===== config.mk =====
export PLATFORM = ihp-sg13g2
export DESIGN_NAME = regfile_ctrl
export DESIGN_NICKNAME = d
export VERILOG_FILES = /design/src/rtl/regfile_ctrl_pkg.sv /design/src/rtl/regfile_ctrl_decode.sv /design/src/rtl/regfile_ctrl.sv
export SDC_FILE = /design/constraint.sdc
export NUM_CORES = 1
export LEC_CHECK = 0
export BUFFER_PORTS_ARGS = -buffer_cell sg13g2_buf_2
export CORE_ASPECT_RATIO = 1.4
export CORE_MARGIN = 22
export CORE_UTILIZATION = 50
export CTS_BUF_LIST = sg13g2_buf_8
export CTS_CLUSTER_DIAMETER = 100
export CTS_CLUSTER_SIZE = 7
export DETAILED_ROUTE_END_ITERATION = 8
export PLACE_DENSITY = 0.71
export SYNTH_ARGS = -nofsm -noshare
export SYNTH_HDL_FRONTEND = slang
export SYNTH_SLANG_ARGS = --single-unit

===== constraint.sdc =====
create_clock -name clk -period 2.2 [get_ports clk]
set_input_delay 0.44 -clock clk [delete_from_list [all_inputs] [get_ports clk]]
set_output_delay 0.44 -clock clk [all_outputs]
set_load 0.1 [all_outputs]

===== src/rtl/regfile_ctrl_pkg.sv =====
// Shared constants for the register-file command sequencer: widths,
// instruction field positions, opcode/sub-op values, state and class enums.
package regfile_ctrl_pkg;

    localparam int REG_W = 16;
    localparam int SEL_W = 3;

    // Instruction field bit positions
    localparam int OP_HI  = 15;
    localparam int OP_LO  = 13;
    localparam int SUB_HI = 12;
    localparam int SUB_LO = 11;
    localparam int RN_HI  = 10;
    localparam int RN_LO  = 8;
    localparam int RD_HI  = 7;
    localparam int RD_LO  = 5;
    localparam int RM_HI  = 2;
    localparam int RM_LO  = 0;

    // Opcodes
    localparam logic [2:0] OP_MOV = 3'b110;
    localparam logic [2:0] OP_ALU = 3'b101;
    localparam logic [2:0] OP_RDR = 3'b111;

    // Sub-ops
    localparam logic [1:0] SUB_MOVI = 2'b10;
    localparam logic [1:0] SUB_MOV  = 2'b00;
    localparam logic [1:0] SUB_ADD  = 2'b00;
    localparam logic [1:0] SUB_RDR  = 2'b00;

    typedef enum logic [2:0] {
        ST_IDLE,
        ST_RD_A,
        ST_RD_B,
        ST_WB,
        ST_DONE
    } state_e;

    typedef enum logic [2:0] {
        IC_MOVI,
        IC_MOV,
        IC_ADD,
        IC_RDR,
        IC_ILLEGAL
    } instr_class_e;

endpackage


===== src/rtl/regfile_ctrl_decode.sv =====
// Combinational instruction decoder: classifies the instruction word and
// extracts register selects plus the sign-extended immediate.
module instr_decode
    import regfile_ctrl_pkg::*;
#(
    parameter int IMM_W = 8
) (
    input  logic [REG_W-1:0] instr,
    output instr_class_e     iclass,
    output logic [SEL_W-1:0] rn,
    output logic [SEL_W-1:0] rd,
    output logic [SEL_W-1:0] rm,
    output logic [REG_W-1:0] imm_sext
);

    logic [2:0] op;
    logic [1:0] sub;

    assign op       = instr[OP_HI:OP_LO];
    assign sub      = instr[SUB_HI:SUB_LO];
    assign rn       = instr[RN_HI:RN_LO];
    assign rd       = instr[RD_HI:RD_LO];
    assign rm       = instr[RM_HI:RM_LO];
    assign imm_sext = REG_W'($signed(instr[IMM_W-1:0]));

    // Map op/sub pairs to an instruction class; everything else is illegal
    always_comb begin
        iclass = IC_ILLEGAL;
        case ({op, sub})
            {OP_MOV, SUB_MOVI}: iclass = IC_MOVI;
            {OP_MOV, SUB_MOV }: iclass = IC_MOV;
            {OP_ALU, SUB_ADD }: iclass = IC_ADD;
            {OP_RDR, SUB_RDR }: iclass = IC_RDR;
            default:            iclass = IC_ILLEGAL;
        endcase
    end

endmodule


===== src/rtl/regfile_ctrl.sv =====
// Command sequencer driving an 8x16 register file: accepts one instruction
// per handshake and steps through read / write-back / done states.
module regfile_ctrl
    import regfile_ctrl_pkg::*;
#(
    parameter int IMM_W = 8
) (
    input  logic             clk,
    input  logic             reset_n,
    input  logic             cmd_valid,
    output logic             cmd_ready,
    input  logic [REG_W-1:0] cmd,
    output logic [SEL_W-1:0] readnum,
    input  logic [REG_W-1:0] data_out,
    output logic [SEL_W-1:0] writenum,
    output logic             write,
    output logic [REG_W-1:0] data_in,
    output logic             done,
    output logic             err,
    output logic [REG_W-1:0] result
);

    state_e           state_reg;
    state_e           state_next;
    logic [REG_W-1:0] ir_reg;
    logic [REG_W-1:0] reg_a_reg;
    logic [REG_W-1:0] reg_b_reg;
    logic [REG_W-1:0] result_reg;

    logic [REG_W-1:0] dec_instr;
    instr_class_e     dec_class;
    logic [SEL_W-1:0] dec_rn;
    logic [SEL_W-1:0] dec_rd;
    logic [SEL_W-1:0] dec_rm;
    logic [REG_W-1:0] dec_imm;
    logic [REG_W-1:0] sum;
    logic             accept;

    // In IDLE the incoming word is decoded to pick the first state; once
    // accepted, every later state works from the latched instruction.
    assign dec_instr = (state_reg == ST_IDLE) ? cmd : ir_reg;
    assign accept    = cmd_valid && (state_reg == ST_IDLE);
    assign sum       = reg_a_reg + reg_b_reg;
    assign result    = result_reg;

    instr_decode #(
        .IMM_W (IMM_W)
    ) u_decode (
        .instr    (dec_instr),
        .iclass   (dec_class),
        .rn       (dec_rn),
        .rd       (dec_rd),
        .rm       (dec_rm),
        .imm_sext (dec_imm)
    );

    // State register
    always_ff @(posedge clk or negedge reset_n) begin
        if (!reset_n) begin
            state_reg <= ST_IDLE;
        end else begin
            state_reg <= state_next;
        end
    end

    // Instruction register, loaded only on the accepting edge
    always_ff @(posedge clk or negedge reset_n) begin
        if (!reset_n) begin
            ir_reg <= '0;
        end else if (accept) begin
            ir_reg <= cmd;
        end
    end

    // Operand capture from the register file, and RDR result update
    always_ff @(posedge clk or negedge reset_n) begin
        if (!reset_n) begin
            reg_a_reg  <= '0;
            reg_b_reg  <= '0;
            result_reg <= '0;
        end else begin
            if (state_reg == ST_RD_A) begin
                reg_a_reg <= data_out;
                // Take the same value going into reg_a so result is
                // visible in the DONE cycle that immediately follows.
                if (dec_class == IC_RDR) begin
                    result_reg <= data_out;
                end
            end
            if (state_reg == ST_RD_B) begin
                reg_b_reg <= data_out;
            end
        end
    end

    // Next-state and per-state register-file / completion outputs
    always_comb begin
        state_next = state_reg;
        cmd_ready  = 1'b0;
        readnum    = '0;
        writenum   = '0;
        write      = 1'b0;
        data_in    = '0;
        done       = 1'b0;
        err        = 1'b0;
        case (state_reg)
            ST_IDLE: begin
                cmd_ready = 1'b1;
                if (cmd_valid) begin
                    case (dec_class)
                        IC_ADD, IC_RDR: state_next = ST_RD_A;
                        IC_MOV:         state_next = ST_RD_B;
                        IC_MOVI:        state_next = ST_WB;
                        default:        state_next = ST_DONE;
                    endcase
                end
            end
            ST_RD_A: begin
                readnum    = dec_rn;
                state_next = (dec_class == IC_ADD) ? ST_RD_B : ST_DONE;
            end
            ST_RD_B: begin
                readnum    = dec_rm;
                state_next = ST_WB;
            end
            ST_WB: begin
                write    = 1'b1;
                writenum = (dec_class == IC_MOVI) ? dec_rn : dec_rd;
                case (dec_class)
                    IC_MOVI: data_in = dec_imm;
                    IC_MOV:  data_in = reg_b_reg;
                    default: data_in = sum;
                endcase
                state_next = ST_DONE;
            end
            ST_DONE: begin
                done       = 1'b1;
                err        = (dec_class == IC_ILLEGAL);
                state_next = ST_IDLE;
            end
            default: begin
                state_next = ST_IDLE;
            end
        endcase
    end

endmodule


==> results of run 1 <==
[routing by layer]
metal | track usage | up-vias | part of all wire | wire length (um)
Metal1 | - | 1849 | - | -
Metal5 | 0 | - | 0 | 0
Metal4 | 0.0003518 | 0 | 0.058 | 935
Metal3 | 0.1175 | 137 | 0.42 | 6782
Metal2 | 0.2327 | 1650 | 0.52 | 8507
[kinds of logic (layout without fill, tap and decap cells)]
family | count (synthesis) | in the layout | share of synthesized area
buffers and inverters | 44 | 226 | 0.05581
XOR/XNOR | 19 | 19 | 0.03839
multiplexers | 70 | 70 | 0.1770
AO/OA/AOI/OAI | 82 | 82 | 0.1194
AND/OR/NAND/NOR | 131 | 131 | 0.1525
flip-flops | 67 | 67 | 0.4568
[final timing paths]
kind	start	endpoint	slack (ns)	depth (start not counted)
max	reg_a_reg[1]	data_in[15]	-0.27	13
min	ir_reg[13]	ir_reg[13]	0.29	2
max reg2reg	state_reg[2]	result[8]	0.63	12
min reg2reg	ir_reg[13]	ir_reg[13]	0.29	2
max in group asynchronous	reset_n	result[6]	1.18	3
min in group asynchronous	reset_n	reg_a_reg[9]	0.44	1
[stage by stage]
| step | setup TNS [ns] | utilization |
|---|---|---|
| 2_1_floorplan | -0.9568 | - |
| 3_3_place_gp | 0 | 0.6314 |
| 3_5_place_dp | -0.004093 | 0.6314 |
| 4_1_cts | -1.145 | 0.6808 |
| 5_1_grt | -3.249 | 0.6936 |
| 6_report | -2.003 | 0.6936 |
[synthesized netlist by cell type (all sizes together)]
| master | count |
|---|---|
| nor3 | 8 |
| nand3b | 1 |
| a221oi | 9 |
| a22oi | 11 |
| o21ai | 28 |
| and2 | 6 |
| and3 | 4 |
| mux2 | 70 |
| or3 | 1 |
| nand2b | 6 |
| nand4 | 2 |
| a21o | 10 |
| xnor2 | 14 |
| or2 | 3 |
| buf | 28 |
| or4 | 1 |
| and4 | 1 |
| nor2b | 8 |
| a21oi | 24 |
| nand3 | 6 |
| nor2 | 38 |
| dfrbpq | 67 |
| xor2 | 5 |
| nand2 | 45 |
| nor4 | 1 |
| inv | 16 |
[layout make-up]
class	instances	area share
Multi-Input combinational cell	302	0.3708
Sequential cell	67	0.3368
Timing Repair Buffer	180	0.2336
Clock buffer	17	0.04101
Inverter	16	0.01058
Clock inverter	13	0.007237
[power by group]
part	internal [mW]	total, mW	switching [mW]
Clock	0.579	0.928	0.349
Combinational	1.51	3.28	1.77
Sequential	2.39	2.68	0.286
[timing repair]
| item | CTS | global route |
|---|---|---|
| resized for setup | 7 | 23 |
| hold buffers | 0 | 0 |
| setup endpoints to repair | 18 | 19 |
| setup buffers | 26 | 14 |
| pin swaps | 23 | 29 |
[critical path: stages (launching register included)]
cell and delay, ns:
dfrbpq_2 0.19, a22oi_1 0.10, buf_1 0.09, or3_2 0.17, nand3_1 0.05, a22oi_1 0.09, a21o_2 0.17, a21o_2 0.14
a221oi_1 0.20, nor2_1 0.08, mux2_1 0.13, a221oi_1 0.15, buf_2 0.14, buf_16 0.09
==> reports/metrics.cfg, run 1 <==
[outcome]
status=complete, but fails checks
violations=max-fanout violations, negative setup slack

[global_route]
grt_max_degree=17
grt_pass1_wl_um=24830
first_global_vias=3610
antenna_found_initial=0
overflow=0
grt_usage=0.08359

[yosys]
syn_avg_cell_area_um2=17.40
ys_ff_latch=67
syn-instance-count=413
synth_top_area_frac=0.4568
synth.net_count=448
yosysSeqAreaShare=0.4568
synth_top_area_cell=dfrbpq_1
synth_area_leaders=dfrbpq_1 (46%), mux2_1 (17%), nand2_1 (4.5%)
synth_cell_type_count=36
yosys_warnings=1
synth_area_um2=7185

[floorplanning]
die_w_um=145.3
tap-cell-count=0
core_um2=14100
die_y_um=185.8
rows=37
start_util=0.5097
io_pins=77
die-area_um2=27000

[setup_path]
cp_data_required_time_ns=1.76
endpoint_kind=output port
crit_path_start_kind=flop
critPathKind=reg -> out
cp_max_fo=3
arrival_ns=2.03

[detailed_routing]
dr.pass1.iters=4
wl_per_cell_um=27.27
first_iter_violations=211
drc=0
drt.antenna.violating_nets=0
totalWireLength_um=16230
via_count=3636
vias_per_cell=6.111

[timing]
fin_skew_ns=0.008151
worst_slack_ns=-0.2697
period_needed_ns=2.470
hold_viol=0
final-setup-viol-count=10
drv_fanout=1
tightest_slew_ns=0.2509
max-slew-margin-rel=0.8999
hold_ws_ns=0.2909
finalCritPeriodShare=1.123
rsz0062_at_grt=true
fmax_ghz=0.4049
slew_viol_final=0

[finish]
nets=619
final_cell_mix=buf_1 (80), buf_2 (72), mux2_1 (69)
multi_input_area_um2=3625
fin_cells=595
fill_cells=640
drive_gt1_frac=0.2706
layout.area.seq_um2=3293
areaGrowthSynthToFinish_pct=36.09
fin_area_um2=9778
layout_commonest_cell=buf_1
diodes=0

[placement]
gp_congestion=0.5375
place_area_um2=8901
dp_cells=528
hpwl_um=12350
io_buffers=76
dp_slack_ns=-0.004093

[power_and_ir_drop]
power_density_nw_per_um2=704.4
vdd_drop_max_v=0.007512
total_leakage_power_nw=363.7
p_total_mw=6.887

[clock_tree]
htree_levels=4
cts_root_buf=buf_8
clock_latency_ns=0.23
cts_buffers=17
cts_buffer_depth=2
clock-sinks=67
cts_tree=built
clkTransAtPathRegs_ns=0.03

[min_path]
min_path_type=reg -> reg

[job]
cap_violations=0

Power figures use the tool's default switching activity.
==> run 2: changes to the inputs <==
--- a/config.mk
+++ b/config.mk
@@ -13,6 +13,7 @@
 export CTS_CLUSTER_DIAMETER = 100
 export CTS_CLUSTER_SIZE = 7
 export DETAILED_ROUTE_END_ITERATION = 8
+export GPL_TIMING_DRIVEN = 0
 export PLACE_DENSITY = 0.71
 export SYNTH_ARGS = -nofsm -noshare
 export SYNTH_HDL_FRONTEND = slang
==> constraint.sdc (replaced) <==
create_clock -name clk -period 2.2 [get_ports clk]
set_input_delay 0.44 -clock clk [delete_from_list [all_inputs] [get_ports clk]]
set_output_delay 0.44 -clock clk [all_outputs]
set_load 0.02 [all_outputs]
==> run 2 against run 1 <==
The run still ends with max-fanout violations, negative setup slack unresolved. First-iteration DRC count increased by 17%. Power decreased by 3.8%. Cell count increased by 3.2%. Die area unchanged. Sequential share of layout area increased by 1.3 points. Critical path depth unchanged. Flip-flop and latch count unchanged. Clock-buffer cell count unchanged. Critical endpoint is now data_in[14]. Largest power group unchanged.
==> reports/metrics.cfg, run 2 (same netlist as run 1, synthesis figures left out) <==
[outcome]
status=complete, but fails checks
violations=max-fanout violations, negative setup slack

[detailed_routing]
wl_per_cell_um=28.76  ; +5.5%
dr.pass1.iters=4  ; unchanged
drc=0  ; unchanged
vias_per_cell=6.181  ; +1.1%
totalWireLength_um=17660  ; +8.8%
via_count=3795  ; +4.4%
metal3WireLength_um=6839  ; +0.84%
first_iter_violations=247  ; +17%
wl_metal4_um=1107  ; +18%
wl_metal2_um=9692  ; +14%
drt.antenna.violating_nets=0  ; unchanged

[timing]
finalCritPeriodShare=1.132  ; +0.009911
finalSetupTns_ns=-1.508  ; +0.4950 ns
tightest_slew_ns=0.2715  ; +0.02062 ns
fmax_ghz=0.4014  ; -0.88%
final-setup-viol-count=10  ; unchanged
hold_viol=0  ; unchanged
max-slew-margin-rel=0.8917  ; -0.008222
worst_slack_ns=-0.2915  ; -0.02181 ns
drv_fanout=1  ; unchanged
hold_ws_ns=0.3088  ; +0.01793 ns
slew_viol_final=0  ; unchanged
fin_skew_ns=0.002968  ; -0.005184 ns
period_needed_ns=2.491  ; +0.02181 ns
rsz0062_at_grt=true

[finish]
drive_gt1_frac=0.2769  ; +0.006285
areaGrowthSynthToFinish_pct=31.29
fin_util=0.6691  ; -0.02445
final_cell_mix=buf_2 (89), buf_1 (86), mux2_1 (69)
diodes=0  ; unchanged
nets=638  ; +3.1%
fin_cells=614  ; +3.2%
fill_cells=677  ; +5.8%
layout_commonest_cell=buf_2
fin_area_um2=9433  ; -3.5%

[setup_path]
cp_data_required_time_ns=1.76  ; about the same
critPathKind=reg -> out
cp_max_fo=3  ; unchanged
crit_path_start_kind=flop
reg2reg_depth=18  ; +6
endpoint_kind=output port
arrival_ns=2.05  ; +0.02 ns

[global_route]
overflow=0  ; unchanged
grt_max_degree=17  ; unchanged
first_global_vias=3787  ; +4.9%
antenna_found_initial=0  ; unchanged
grt_pass1_wl_um=26350  ; +6.1%
grt_usage=0.09032  ; +0.006723

[power_and_ir_drop]
total_leakage_power_nw=366.7  ; +0.80%
vdd_drop_max_v=0.01020  ; +36%
power_density_nw_per_um2=702.4  ; -0.29%
p_total_mw=6.625  ; -3.8%

[placement]
hpwl_um=12780  ; +3.4%
dp_cells=515  ; -2.5%
io_buffers=76  ; unchanged
place_area_um2=8063  ; -9.4%
dp_slack_ns=-0.3527  ; -0.3486 ns
gp_congestion=0.5264  ; -2.1%

[floorplanning]
core_um2=14100  ; unchanged
die_w_um=145.3  ; unchanged
die_y_um=185.8  ; unchanged
rows=37  ; unchanged
start_util=0.5097  ; unchanged
io_pins=77  ; unchanged
tap-cell-count=0  ; unchanged
die-area_um2=27000  ; unchanged

[job]
cap_violations=0  ; unchanged

[clock_tree]
cts_buffers=17  ; unchanged
cts_root_buf=buf_8
clock_latency_ns=0.23  ; about the same
clkTransAtPathRegs_ns=0.03  ; about the same
cts_buffer_depth=2  ; unchanged
htree_levels=4  ; unchanged
clock-sinks=67  ; unchanged
cts_tree=built

[min_path]
min_path_type=reg -> reg
hold_path_depth=2  ; unchanged

-- run 2: report_power, final --
part | internal [mW] | switching [mW]
combinational | 1.57 | 1.44
clock | 0.579 | 0.365
sequential | 2.40 | 0.276
-- run 2: area by class of cell --
| class | count | area, um2 | area share |
|---|---|---|---|
| plain buffers | 24 | 263.1 | 0.02789 |
| clock buffers | 17 | 401.0 | 0.04251 |
| clock inverters | 13 | 70.76 | 0.007501 |
| inverters | 16 | 117.9 | 0.01250 |
| multi-input cells | 302 | 3582 | 0.3797 |
| flip-flops and latches | 67 | 3300 | 0.3499 |
| repair buffers | 175 | 1698 | 0.1800 |
-- run 2: worst max-delay path, cell delays in order, from the launching register on --
cell	delay [ns]
dfrbpq_2	0.20
a22oi_1	0.09
buf_1	0.09
or3_2	0.19
nand3_1	0.06
a22oi_1	0.10
a21o_2	0.17
a21o_2	0.14
a221oi_1	0.17
buf_1	0.12
mux2_1	0.16
a221oi_1	0.17
nor2_1	0.08
buf_2	0.11
-- run 2: repair_timing --
| action | 4_1_cts | 5_1_grt |
|---|---|---|
| setup buffers | 63 | 22 |
| hold endpoints to repair | 0 | 0 |
| resized for setup | 51 | 33 |
| pin swaps | 25 | 35 |
| endpoints found under the setup margin | 20 | 27 |
| hold buffers | 0 | 0 |
-- run 2: final timing paths --
kind	from	endpoint	slack, ns
hold reg to reg	ir_reg[13]	ir_reg[13]	0.31
min in group asynchronous	reset_n	reg_b_reg[6]	0.73
hold / removal	ir_reg[13]	ir_reg[13]	0.31
setup reg to reg	state_reg[0]	result[11]	0.26
max in group asynchronous	reset_n	result[15]	0.80
setup / recovery	reg_a_reg[0]	data_in[14]	-0.29
-- run 2: routing by layer --
metal | vias up | GRT usage | share of wire
Metal1 | 1879 | - | -
Metal2 | 1754 | 0.2507 | 0.55
Metal3 | 160 | 0.1232 | 0.39
Metal4 | 2 | 0.006332 | 0.063
Metal5 | - | 0 | 0.0011
